**config.mk**
```make
export PLATFORM = ihp-sg13g2
export DESIGN_NAME = byte_download_source_flat
export DESIGN_NICKNAME = d
export VERILOG_FILES = /design/src/rtl/byte_download_pkg.sv /design/src/rtl/byte_download_source_if.sv /design/src/rtl/byte_download_channel.sv /design/src/rtl/byte_download_source.sv /design/src/flat_wrapper.sv
export SDC_FILE = /design/constraint.sdc
export NUM_CORES = 1
export LEC_CHECK = 0
export ABC_CLOCK_PERIOD_IN_PS = 1200
export BUFFER_PORTS_ARGS = -buffer_cell sg13g2_buf_4
export CAP_MARGIN = 40
export CORE_UTILIZATION = 54
export DETAILED_ROUTE_END_ITERATION = 8
export PLACE_DENSITY_LB_ADDON = 0.15
export SLEW_MARGIN = 20
export SYNTH_ARGS = -nofsm -noshare
export SYNTH_HDL_FRONTEND = slang
export SYNTH_SLANG_ARGS = --single-unit
```
**constraint.sdc**
```tcl
create_clock -name clk_clk -period 1.2 [get_ports clk_clk]
set_input_delay 0.06 -clock clk_clk [delete_from_list [all_inputs] [get_ports clk_clk]]
set_output_delay 0.06 -clock clk_clk [all_outputs]
set_load 0.1 [all_outputs]
```
**src/rtl/byte_download_pkg.sv**
```systemverilog
// Shared types and sizing helpers for the byte download source.
package byte_download_pkg;

  localparam int unsigned DATA_W_DEF = 8;
  localparam int unsigned DEPTH_DEF  = 16;

  // Occupancy must be able to represent DEPTH itself, hence one extra bit.
  function automatic int unsigned level_width(input int unsigned depth);
    return $clog2(depth) + 1;
  endfunction

  localparam int unsigned LEVEL_W_DEF = level_width(DEPTH_DEF);

  typedef enum logic [1:0] {
    StIdle,
    StPresent,
    StWaitRelease
  } state_e;

endpackage

```
**src/rtl/byte_download_source_if.sv**
```systemverilog
// PIO link between the byte source (master) and the Nios side (slave).
interface byte_download_source_if #(
  parameter int unsigned DATA_W = 8
);
  logic [1:0]        outsignal_export;
  logic              readytodownload1_export;
  logic [DATA_W-1:0] curbyte1_export;
  logic              readytodownload2_export;
  logic [DATA_W-1:0] curbyte2_export;

  modport master (
    input  outsignal_export,
    output readytodownload1_export,
    output curbyte1_export,
    output readytodownload2_export,
    output curbyte2_export
  );

  modport slave (
    output outsignal_export,
    input  readytodownload1_export,
    input  curbyte1_export,
    input  readytodownload2_export,
    input  curbyte2_export
  );
endinterface

```
**src/rtl/byte_download_channel.sv**
```systemverilog
// One download channel: FIFO, registered acknowledge, 4-phase handshake FSM and sent counter.
module byte_download_channel
  import byte_download_pkg::*;
#(
  parameter int unsigned DEPTH   = DEPTH_DEF,
  parameter int unsigned DATA_W  = DATA_W_DEF,
  parameter int unsigned CNT_W   = 16,
  localparam int unsigned LEVEL_W = level_width(DEPTH),
  localparam int unsigned PTR_W   = $clog2(DEPTH)
) (
  input  logic               clk,
  input  logic               rst,
  input  logic [DATA_W-1:0]  wr_data,
  input  logic               wr_valid,
  output logic               wr_ready,
  input  logic               ack,
  output logic               readytodownload,
  output logic [DATA_W-1:0]  curbyte,
  output logic [LEVEL_W-1:0] level,
  output logic [CNT_W-1:0]   sent
);

  logic [DATA_W-1:0]  mem [DEPTH];
  logic [PTR_W-1:0]   wptr_q, rptr_q;
  logic [LEVEL_W-1:0] level_q;
  state_e             state_q;
  logic               ack_q;
  logic               rdy_q;
  logic [DATA_W-1:0]  cur_q;
  logic [CNT_W-1:0]   sent_q;
  logic               push, pop;

  // A full FIFO refuses pushes even when a pop happens in the same cycle.
  assign wr_ready = (level_q != LEVEL_W'(DEPTH));
  assign push     = wr_valid & wr_ready;
  assign pop      = (state_q == StIdle) && (level_q != '0) && !ack_q;

  // Storage array; stale contents are unreachable once the pointers reset.
  always_ff @(posedge clk) begin
    if (push) mem[wptr_q] <= wr_data;
  end

  // Pointers and occupancy; simultaneous push and pop leave the level unchanged.
  always_ff @(posedge clk) begin
    if (rst) begin
      wptr_q  <= '0;
      rptr_q  <= '0;
      level_q <= '0;
    end else begin
      if (push) wptr_q <= wptr_q + PTR_W'(1);
      if (pop)  rptr_q <= rptr_q + PTR_W'(1);
      case ({push, pop})
        2'b10:   level_q <= level_q + LEVEL_W'(1);
        2'b01:   level_q <= level_q - LEVEL_W'(1);
        default: level_q <= level_q;
      endcase
    end
  end

  // Handshake FSM with registered outputs; every decision uses the registered acknowledge.
  always_ff @(posedge clk) begin
    if (rst) begin
      state_q <= StIdle;
      ack_q   <= 1'b0;
      rdy_q   <= 1'b0;
      cur_q   <= '0;
      sent_q  <= '0;
    end else begin
      ack_q <= ack;
      case (state_q)
        StIdle: begin
          if (pop) begin
            cur_q   <= mem[rptr_q];
            rdy_q   <= 1'b1;
            state_q <= StPresent;
          end
        end
        StPresent: begin
          if (ack_q) begin
            rdy_q   <= 1'b0;
            sent_q  <= sent_q + CNT_W'(1);
            state_q <= StWaitRelease;
          end
        end
        StWaitRelease: begin
          if (!ack_q) state_q <= StIdle;
        end
        default: begin
          rdy_q   <= 1'b0;
          state_q <= StIdle;
        end
      endcase
    end
  end

  assign readytodownload = rdy_q;
  assign curbyte         = cur_q;
  assign level           = level_q;
  assign sent            = sent_q;

endmodule

```
**src/rtl/byte_download_source.sv**
```systemverilog
// Dual-channel byte producer driving the Nios PIO download inputs.
module byte_download_source
  import byte_download_pkg::*;
#(
  parameter int unsigned DEPTH   = DEPTH_DEF,
  parameter int unsigned DATA_W  = DATA_W_DEF,
  parameter int unsigned CNT_W   = 16,
  localparam int unsigned LEVEL_W = level_width(DEPTH)
) (
  input  logic                   clk_clk,
  input  logic                   reset_reset,
  input  logic [DATA_W-1:0]      wr_data1,
  input  logic                   wr_valid1,
  output logic                   wr_ready1,
  input  logic [DATA_W-1:0]      wr_data2,
  input  logic                   wr_valid2,
  output logic                   wr_ready2,
  byte_download_source_if.master pio,
  output logic [LEVEL_W-1:0]     level1,
  output logic [LEVEL_W-1:0]     level2,
  output logic [CNT_W-1:0]       sent1,
  output logic [CNT_W-1:0]       sent2
);

  byte_download_channel #(
    .DEPTH  (DEPTH),
    .DATA_W (DATA_W),
    .CNT_W  (CNT_W)
  ) u_ch1 (
    .clk             (clk_clk),
    .rst             (reset_reset),
    .wr_data         (wr_data1),
    .wr_valid        (wr_valid1),
    .wr_ready        (wr_ready1),
    .ack             (pio.outsignal_export[0]),
    .readytodownload (pio.readytodownload1_export),
    .curbyte         (pio.curbyte1_export),
    .level           (level1),
    .sent            (sent1)
  );

  byte_download_channel #(
    .DEPTH  (DEPTH),
    .DATA_W (DATA_W),
    .CNT_W  (CNT_W)
  ) u_ch2 (
    .clk             (clk_clk),
    .rst             (reset_reset),
    .wr_data         (wr_data2),
    .wr_valid        (wr_valid2),
    .wr_ready        (wr_ready2),
    .ack             (pio.outsignal_export[1]),
    .readytodownload (pio.readytodownload2_export),
    .curbyte         (pio.curbyte2_export),
    .level           (level2),
    .sent            (sent2)
  );

endmodule

```
**src/flat_wrapper.sv**
```systemverilog
// flat-port wrapper written by rule: the top's interface ports become plain ports
module byte_download_source_flat import byte_download_pkg::*;
#(
  parameter int unsigned DEPTH   = DEPTH_DEF,
  parameter int unsigned DATA_W  = DATA_W_DEF,
  parameter int unsigned CNT_W   = 16,
  localparam int unsigned LEVEL_W = level_width(DEPTH)
)
  (clk_clk, reset_reset, wr_data1, wr_valid1, wr_ready1, wr_data2, wr_valid2, wr_ready2, level1, level2, sent1, sent2, pio_outsignal_export, pio_readytodownload1_export, pio_curbyte1_export, pio_readytodownload2_export, pio_curbyte2_export);
  byte_download_source_if #(.DATA_W(DATA_W)) pio_i ();
  input  logic clk_clk;
  input  logic reset_reset;
  input  logic [DATA_W-1:0] wr_data1;
  input  logic wr_valid1;
  output logic wr_ready1;
  input  logic [DATA_W-1:0] wr_data2;
  input  logic wr_valid2;
  output logic wr_ready2;
  output logic [LEVEL_W-1:0] level1;
  output logic [LEVEL_W-1:0] level2;
  output logic [CNT_W-1:0] sent1;
  output logic [CNT_W-1:0] sent2;
  input wire logic [$bits(pio_i.outsignal_export)-1:0] pio_outsignal_export;
  output wire logic [$bits(pio_i.readytodownload1_export)-1:0] pio_readytodownload1_export;
  output wire logic [$bits(pio_i.curbyte1_export)-1:0] pio_curbyte1_export;
  output wire logic [$bits(pio_i.readytodownload2_export)-1:0] pio_readytodownload2_export;
  output wire logic [$bits(pio_i.curbyte2_export)-1:0] pio_curbyte2_export;
  assign pio_i.outsignal_export = pio_outsignal_export;
  assign pio_readytodownload1_export = pio_i.readytodownload1_export;
  assign pio_curbyte1_export = pio_i.curbyte1_export;
  assign pio_readytodownload2_export = pio_i.readytodownload2_export;
  assign pio_curbyte2_export = pio_i.curbyte2_export;
  byte_download_source #(.DEPTH(DEPTH), .DATA_W(DATA_W), .CNT_W(CNT_W)) u_core (.clk_clk(clk_clk), .reset_reset(reset_reset), .wr_data1(wr_data1), .wr_valid1(wr_valid1), .wr_ready1(wr_ready1), .wr_data2(wr_data2), .wr_valid2(wr_valid2), .wr_ready2(wr_ready2), .pio(pio_i), .level1(level1), .level2(level2), .sent1(sent1), .sent2(sent2));
endmodule
```
==> impl_metrics.toml, run 1 <==
[timing]
tns_ns = -1.190
fmax_mhz = 798.5
setup_slack_ns = -0.05232
skew_ns = 0.009905
drv_fanout = 0
slew_violations = 0
finalSetupViolCount = 50
fin_crit_ns = 1.252
hold_viol = 0
worst_slew_pin_slew_ns = 0.3491
min_period_over_period = 1.044
maxSlewHeadroom = 0.8608
grt_setup_unrepaired = "true"

[finish]
ff_latch_area_um2 = 16620
fin_area_um2 = 37060
fin_cells = 1730
fin_util = 0.7063
drive_gt1_frac = 0.1821
diodes = 0
layout.nets = 1748
syn2layout_area_growth_pct = 27.60
multi_input_area_um2 = 11220
n_fill_cell = 2126

[synthesis]
synth.area.top_cells = "dfrbpq_1 57%, mux2_1 17%, mux4_1 9.3%"
synth_most_common_cell = "dfrbpq_1"
yosysSeqAreaShare = 0.5701
synthTopCellsByCount = "338 x dfrbpq_1, 276 x mux2_1, 71 x buf_1, 71 x mux4_1, 67 x nor2_1"
syn_avg_cell_area_um2 = 25.02
synthCells = 1161
synth_area_um2 = 29040
yosysTopAreaCellShare = 0.5701
synth_compound_area_frac = 0.01543
synth_largest_area_cell = "dfrbpq_1"
yosysUniqueCellTypes = 36
ys_warn_count = 1
synth_ff_type = "dfrbpq_1"
synthXorXnorAreaFrac = 0.02699
ys_ff_latch = 338
synthSimpleGateAreaFrac = 0.07384
synth_comb_area_leader = "multiplexers"
synth.area.mux_share = 0.2656

[route]
num_vias = 9777
drcViolationCount = 0
antenna_left = 0
dr.pass1.iters = 4
wire_per_inst_um = 28.87
drt_iter0_markers = 410
wirelength_um = 49950
via_per_inst = 5.651

[global_routing]
grt_max_degree = 9
antenna_found_initial = 0
grt.overflow.total = 0
grtUsageTotal = 0.09054
grt_pass1_vias = 10680
grt_pass1_wl_um = 76590

[floorplanning]
dieArea_um2 = 71250
num_rows = 60
io_pins = 84
initial_core_util = 0.5535
die_h_um = 266.9
die_w_um = 266.9
core_um2 = 52470
nWellTaps = 0

[pwr]
finalPower_mw = 33.68
power_density_nw_per_um2 = 908.9
p_leak_nw = 1275
ir_drop_v = 0.01222

[worst_setup_path]
required_ns = 1.39
cp_num_buf_inv = 2
path_cells = "or4_2 -> o21ai_1 -> buf_2 -> nor3_1 -> nand2_1 -> buf_8 -> mux2_1"
path_max_fanout = 8
worstPathArrival_ns = 1.44
crit_type = "flop to flop"
worstSetupEndpointType = "flop"
crit_slowest_cell = "or4_2"
crit_family = "simple AND/OR/NAND/NOR gates"
worstSetupStartpointType = "flop"
critPathMaxStageDelay_ns = 0.25

[placement]
postPlaceCellArea_um2 = 33720
io_buffers = 83
gp_congestion = 0.5015
dp_hpwl_um = 35850
placedCellCount = 1632

[outcome]
violations = "negative setup slack"
status = "finished, violations left"

[clocking]
root_buffer = "buf_8"
clock-sinks = 338
ctsLongestPathBuffers = 3
cts_tree = "done"
clk_latency_ns = 0.32
numCtsBuffers = 52
cts.clk_slew.worst_paths_ns = 0.03
htreeDepth = 3

[job]
drv_cap = 0

[min_path]
hold_path.class = "input pin to flop"
==> state kept, by name, indices dropped and copies added, names as in the netlist <==
register,count
u_core.u_ch1.mem,128
u_core.u_ch1.ack_q,1
u_core.u_ch1.rptr_q,4
u_core.u_ch2.wptr_q,4
u_core.u_ch1.state_q,2
u_core.u_ch2.rptr_q,4
u_core.u_ch1.sent,16
u_core.u_ch1.wptr_q,4
u_core.u_ch2.curbyte,8
u_core.u_ch2.ack_q,1
u_core.u_ch1.level,5
u_core.u_ch2.mem,128
u_core.u_ch2.readytodownload,1
u_core.u_ch2.sent,16
u_core.u_ch2.state_q,2
u_core.u_ch1.curbyte,8
u_core.u_ch1.readytodownload,1
u_core.u_ch2.level,5
==> worst register-to-register path: stages (launching register included) <==
cell	delay, ns
dfrbpq_2	0.18
or4_2	0.25
o21ai_1	0.11
buf_2	0.14
nor3_1	0.09
nand2_1	0.08
buf_8	0.11
mux2_1	0.17
==> cell families after synthesis <==
family | after synthesis
muxes | 347
DFF | 338
and+or+nand+nor | 235
buffers and inverters | 142
xor gates and xnor gates | 54
AOI/OAI and AO/OA | 44
other | 1
==> layout by cell type (no fill, tap or decap), types with 2 or more instances in the layout <==
cell and instances:
a22oi_1 2, nand4_1 22, nor2_2 3, buf_8 62, nor2_1 64, tiehi 338
mux2_1 276, nand2b_1 12, a221oi_1 4, nand2_1 38, a21oi_1 21, nor3_1 7
dlygate4sd3_1 16, xor2_1 36, mux4_1 71, nor4_2 6, buf_2 20, nand2_2 15
buf_4 103, a21oi_2 5, inv_1 14, nor4_1 2, and4_1 9, nor2b_1 10
o21ai_1 10, or2_1 2, a21o_1 2, dfrbpq_1 304, and3_1 4, nor2b_2 2
buf_16 56, or3_1 2, buf_1 103, dfrbpq_2 34, nand3_1 19, nor3_2 5
nand3b_1 7, xnor2_1 18
==> metal layers <==
metal / vias to the layer above / wire [um] / track usage
Metal4: 0 / 369 / 0.0001200
Metal2: 4405 / 25920 / 0.2094
Metal1: 5283 / - / -
Metal5: - / 0 / 0
Metal3: 89 / 23660 / 0.1573
==> through the flow <==
step	setup WS, ns	hold slack (ns)
final	-0.05232	0.05791
after global routing	-0.1336	0.02084
after CTS	-0.01863	0.03129
after detailed placement	-0.1072	0.2204
after global placement	-0.05666	0.2208
after floorplan	-0.1977	0.1501
==> repair_timing <==
item,CTS,global route
hold buffers,16,0
endpoints found under the hold margin,47,0
pin swaps,9,29
resized for setup,20,46
endpoints found under the setup margin,95,269
setup buffers,2,24
==> power by group <==
group          switching (mW)  total [mW]  internal, mW
Clock                    3.31        9.76          6.45
Sequential              0.522        17.7          17.2
Combinational            3.10        6.24          3.14
Total                    6.94        33.7          26.7
==> cell type report <==
| type | instances | area share |
|---|---|---|
| clock buffers | 58 | 0.06570 |
| inverters | 14 | 0.002056 |
| repair buffers | 302 | 0.1148 |
| flip-flops and latches | 338 | 0.4484 |
| tie cells | 338 | 0.06619 |
| multi-input cells | 680 | 0.3028 |
==> path summary, 6_finish.rpt <==
kind,start,to,slack [ns],cells past startpoint
worst max-delay path,u_core.u_ch2.level[1]$_SDFFE_PP0P_,u_core.u_ch2.mem[5][4]$_DFFE_PP_,-0.05,7
worst min-delay path,wr_valid2,u_core.u_ch2.level[0]$_SDFFE_PP0P_,0.06,4
worst max register to register,u_core.u_ch2.level[1]$_SDFFE_PP0P_,u_core.u_ch2.mem[5][4]$_DFFE_PP_,-0.05,7
worst min register to register,u_core.u_ch1.ack_q$_SDFF_PP0_,u_core.u_ch1.state_q[0]$_SDFFE_PP0P_,0.29,1
Power figures use the tool's default switching activity.
==> run 2: changes to the inputs <==
==> constraint.sdc (replaced) <==
create_clock -name clk_clk -period 1.2 [get_ports clk_clk]
set_input_delay 0.12 -clock clk_clk [delete_from_list [all_inputs] [get_ports clk_clk]]
set_output_delay 0.12 -clock clk_clk [all_outputs]
set_load 0.1 [all_outputs]
==> run 2 against run 1 <==
  * Via count rose by 0.60%
  * Register-to-register slack about the same
  * Setup slack improved by 0.013 ns
  * Die area did not move
  * Highest routed layer unchanged
  * Clock skew is 0.0029 ns higher
  * Critical path depth unchanged
  * Core utilization is 0.69 points higher
  * The flow still finishes with violations (negative setup slack)
==> impl_metrics.toml, run 2 (synthesis gave the netlist of run 1 again) <==
[outcome]
status = "finished, violations left"
violations = "negative setup slack"

[worst_setup_path]
required_ns = 1.40
critPathLaunch = "u_core.u_ch2.sent[4]$_SDFFE_PP0P_"
critPathMaxStageDelay_ns = 0.21
r2r-start = "u_core.u_ch2.sent[4]$_SDFFE_PP0P_"
crit_type = "flop to flop"
cp_common_cell = "nand4_1"
worstSetupEndpointType = "flop"
path_cells = "nand4_1 -> nor4_2 -> buf_4 -> buf_1 -> nand4_1 -> xor2_1 -> nor2_1"
worstSetupStartpointType = "flop"
worstPathArrival_ns = 1.44
cp_num_buf_inv = 2
path_max_fanout = 5
crit_slowest_cell = "nand4_1"
crit_family = "simple AND/OR/NAND/NOR gates"

[finish]
fin_util = 0.7132
layout_common_cells = "338 x tiehi, 306 x dfrbpq_1, 276 x mux2_1"
fin_cells = 1760
layout.nets = 1778
top_regs = "u_core.u_ch1.mem: 128 flops, u_core.u_ch2.mem: 128 flops"
final_common_cell = "tiehi"
diodes = 0
syn2layout_area_growth_pct = 28.84
drive_gt1_frac = 0.1943

[clocking]
clk_latency_ns = 0.32
cts.clk_slew.worst_paths_ns = 0.03
htreeDepth = 3
numCtsBuffers = 52
cts_tree = "done"
ctsLongestPathBuffers = 3
clock-sinks = 338
root_buffer = "buf_8"

[route]
via_per_inst = 5.589
num_vias = 9836
antenna_left = 0
dr.pass1.iters = 4
drt_iter0_markers = 371
drcViolationCount = 0
wirelength_um = 49370
wire_per_inst_um = 28.05

[timing]
fin_crit_ns = 1.240
worst_slew_pin_slew_ns = 0.2618
finalSetupViolCount = 9
drv_fanout = 0
slew_violations = 0
fmax_mhz = 806.6
min_period_over_period = 1.033
hold_viol = 0
grt_setup_unrepaired = "true"
maxSlewHeadroom = 0.8956
skew_ns = 0.01284
setup_slack_ns = -0.03975

[min_path]
hp-start = "wr_data1[7]"
hold_path.class = "input pin to flop"

[job]
drv_cap = 0

[floorplanning]
num_rows = 60
initial_core_util = 0.5535
die_w_um = 266.9
die_h_um = 266.9
dieArea_um2 = 71250
core_um2 = 52470
nWellTaps = 0
io_pins = 84

[global_routing]
grt_max_degree = 9
grtUsageTotal = 0.08775
grt.overflow.total = 0
grt_pass1_vias = 10630
grt_pass1_wl_um = 74600
antenna_found_initial = 0

[placement]
io_buffers = 83
dp_hpwl_um = 35750
placedCellCount = 1636
place_ws_ns = -0.1401
gp_congestion = 0.5060

[pwr]
p_leak_nw = 1261
finalPower_mw = 34.10
power_density_nw_per_um2 = 911.3
ir_drop_v = 0.02639
## run 2: cell types whose count changed in the layout (fill, tap and decap cells not counted), moves of 10 or more
cell / delta
buf_8: +10
buf_4: -12
nand2_2: +12
buf_1: +17
buf_2: +15
nand2_1: -12
## run 2: routing by layer
metal / up-vias / track usage / wire (um)
Metal1: 5331 / - / -
Metal2: 4438 / 0.2012 / 25520
Metal3: 67 / 0.1532 / 23220
Metal4: 0 / 0.0009000 / 633
Metal5: - / 0 / 0
## run 2: cell type report
type / instances / area [um2]
Sequential cell: 338 / 16620
Fill cell: 2099 / 15050
Multi-Input combinational cell: 680 / 11300
Timing Repair Buffer: 332 / 4545
Tie cell: 338 / 2453
Clock buffer: 58 / 2435
Inverter: 14 / 76.20
## run 2: worst paths after layout
check	end	slack, ns	depth (start not counted)
max	u_core.u_ch2.sent[12]$_SDFFE_PP0P_	-0.04	7
min	u_core.u_ch1.mem[2][7]$_DFFE_PP_	0.03	2
max reg2reg	u_core.u_ch2.sent[12]$_SDFFE_PP0P_	-0.04	7
min reg2reg	u_core.u_ch2.curbyte[1]$_SDFFE_PP0P_	0.30	2
## run 2: stage by stage
step | hold WS (ns) | area [um2] | setup TNS, ns
4_1_cts | 0.005698 | 36630 | -0.2748
2_1_floorplan | 0.2101 | 31780 | -36.73
6_report | 0.03100 | 37420 | -0.09693
3_3_place_gp | 0.2815 | 33650 | -2.724
5_1_grt | 0.002988 | 37420 | -10.48
3_5_place_dp | 0.2844 | 33650 | -3.978
## run 2: worst reg2reg max path, delay by kind of cell, from the launching register on
family / cells / stage delay, ns
buffers and inverters: 2 / 0.23
xor gates and xnor gates: 1 / 0.13
DFF: 1 / 0.20
and+or+nand+nor: 4 / 0.58
## run 2: what timing repair did
| item | 4_1_cts | 5_1_grt |
|---|---|---|
| pin swaps | 13 | 55 |
| setup buffers | 9 | 41 |
| setup endpoints to repair | 121 | 251 |
| hold buffers | 17 | 0 |
| gates resized for setup | 22 | 79 |
| hold endpoints to repair | 42 | 0 |
## run 2: report_power, final
part,internal (mW),switching [mW]
registers,17.2,0.544
clock network,6.45,3.29
logic,3.47,3.19
==> run 3: changes to the inputs <==
- CELL_PAD_IN_SITES_DETAIL_PLACEMENT: default -> 0
- CELL_PAD_IN_SITES_GLOBAL_PLACEMENT: default -> 2
- CORE_UTILIZATION: 54 -> 41
==> run 3 against run 2 <==
  * The run still ends with negative setup slack unresolved
  * Count of clock-buffer cells in the layout unchanged
  * Register-to-register slack worse by 0.02 ns
  * Sequential share of layout area shrank 0.15 points
  * Sequential power hardly changed
  * Combinational power up 0.8%
  * Fmax is 1.6% lower
  * Critical endpoint is now u_core.u_ch1.mem[14][6]$_DFFE_PP_
  * Largest power group unchanged
==> impl_metrics.toml, run 3 (synthesis gave the netlist of run 1 again) <==
[floorplanning]
dieArea_um2 = 90700
core_um2 = 70240
num_rows = 70
initial_core_util = 0.4135
nWellTaps = 0
io_pins = 84
die_h_um = 301.2
die_w_um = 301.2

[finish]
syn2layout_area_growth_pct = 29.32
fin_util = 0.5348
top_regs = "u_core.u_ch1.mem: 128 flops, u_core.u_ch2.mem: 128 flops"
layout_common_cells = "338 x tiehi, 304 x dfrbpq_1, 276 x mux2_1"
layout.nets = 1790
drive_gt1_frac = 0.1902
diodes = 0
final_common_cell = "tiehi"

[clocking]
cts_tree = "done"
clk_latency_ns = 0.33
clock-sinks = 338
htreeDepth = 3
numCtsBuffers = 52
cts.clk_slew.worst_paths_ns = 0.03
root_buffer = "buf_8"
ctsLongestPathBuffers = 3

[route]
num_vias = 9711
drt-metal2-wl_um = 25660
via_per_inst = 5.480
dr.pass1.iters = 4
metal3_length_um = 24810
antenna_left = 0
drt_iter0_markers = 344
wirelength_um = 50670
drcViolationCount = 0
metal4WireLength_um = 204
wire_per_inst_um = 28.60

[timing]
min_period_over_period = 1.050
tns_ns = -0.6099
maxSlewHeadroom = 0.8959
grt_setup_unrepaired = "true"
finalSetupViolCount = 31
fin_crit_ns = 1.260
hold_viol = 0
slew_violations = 0
setup_slack_ns = -0.06023
worst_slew_pin_slew_ns = 0.2611
fmax_mhz = 793.5
drv_fanout = 0
skew_ns = 0.01532

[job]
drv_cap = 0

[worst_setup_path]
worstPathArrival_ns = 1.47
crit_type = "flop to flop"
worstSetupEndpointType = "flop"
worstSetupStartpointType = "flop"
path_max_fanout = 4
required_ns = 1.41

[pwr]
finalPower_mw = 34.20
p_sw_mw = 7.066
p_comb_frac = 0.196
swShare = 0.2066
ir_drop_v = 0.02290
pwr-share-seq = 0.517
p_int_mw = 27.13
power_density_nw_per_um2 = 910.5
p_leak_nw = 2328
clockPowerShare = 0.287

[placement]
place_ws_ns = -0.1303
io_buffers = 83
gp_congestion = 0.4507
dp_hpwl_um = 37030

[global_routing]
antenna_found_initial = 0
grt.overflow.total = 0
use_metal3 = 0.1323
grt_pass1_wl_um = 77410
grt_use_metal2 = 0.1628
busiest_layer = "Metal2"
grt_use_metal4 = 0
grtUsageTotal = 0.07326
grt_pass1_vias = 10840
grt_max_degree = 9

[outcome]
violations = "negative setup slack"
status = "finished, violations left"

[min_path]
hold_path.class = "input pin to flop"
==> run 3: worst paths after layout <==
check                                       start                                    to  slack [ns]  cells past startpoint
max            u_core.u_ch1.level[3]$_SDFFE_PP0P_     u_core.u_ch1.mem[14][6]$_DFFE_PP_       -0.06                      8
min                                     wr_valid2    u_core.u_ch2.level[0]$_SDFFE_PP0P_        0.11                      4
max reg2reg    u_core.u_ch1.level[3]$_SDFFE_PP0P_     u_core.u_ch1.mem[14][6]$_DFFE_PP_       -0.06                      8
min reg2reg  u_core.u_ch2.curbyte[2]$_SDFFE_PP0P_  u_core.u_ch2.curbyte[2]$_SDFFE_PP0P_        0.30                      2
==> run 3: area by class of cell <==
type / instances / area (um2)
Inverter: 14 / 76.20
Multi-Input combinational cell: 680 / 11260
Sequential cell: 338 / 16620
Fill cell: 3677 / 32680
Tie cell: 338 / 2453
Timing Repair Buffer: 344 / 4712
Clock buffer: 58 / 2435
==> run 3: worst max-delay path: stages, from the launching register on <==
cell	delay (ns)
dfrbpq_2	0.18
or4_1	0.10
o21ai_1	0.06
buf_2	0.10
buf_2	0.08
nor3_2	0.16
nor2b_2	0.18
buf_2	0.11
mux2_1	0.16
==> run 3: metrics by stage <==
| step | std cells | hold WS (ns) | area (um2) |
|---|---|---|---|
| 2_1_floorplan | 1498 | 0.2101 | 31780 |
| 3_3_place_gp | 1643 | 0.2748 | 33780 |
| 3_5_place_dp | 1643 | 0.2771 | 33780 |
| 4_1_cts | 1726 | 0.002214 | 36740 |
| 5_1_grt | 1772 | 0.07586 | 37560 |
| 6_report | 1772 | 0.1097 | 37560 |
==> run 3: power groups by stage <==
| stage | Clock [mW] | Combinational [mW] | Sequential [mW] |
|---|---|---|---|
| floorplan | 0 | 3.51 | 18.7 |
| global placement | 0 | 6.08 | 17.8 |
| detailed placement | 0 | 6.10 | 17.8 |
| CTS | 9.98 | 6.23 | 17.7 |
| global route | 10.4 | 7.17 | 17.8 |
| finish | 9.81 | 6.71 | 17.7 |
==> run 3: per-layer routing <==
metal / up-vias / part of all wire
Metal1: 5349 / -
Metal2: 4328 / 0.51
Metal3: 34 / 0.49
Metal4: 0 / 0.0040
Metal5: - / 0
==> run 3: timing repair <==
item / in CTS / in global routing
gates resized for setup: 27 / 58
hold buffers: 16 / 2
gates cloned: 0 / 0
setup buffers: 9 / 44
hold endpoints to repair: 45 / 4
pin swaps: 13 / 31
endpoints found under the setup margin: 145 / 295
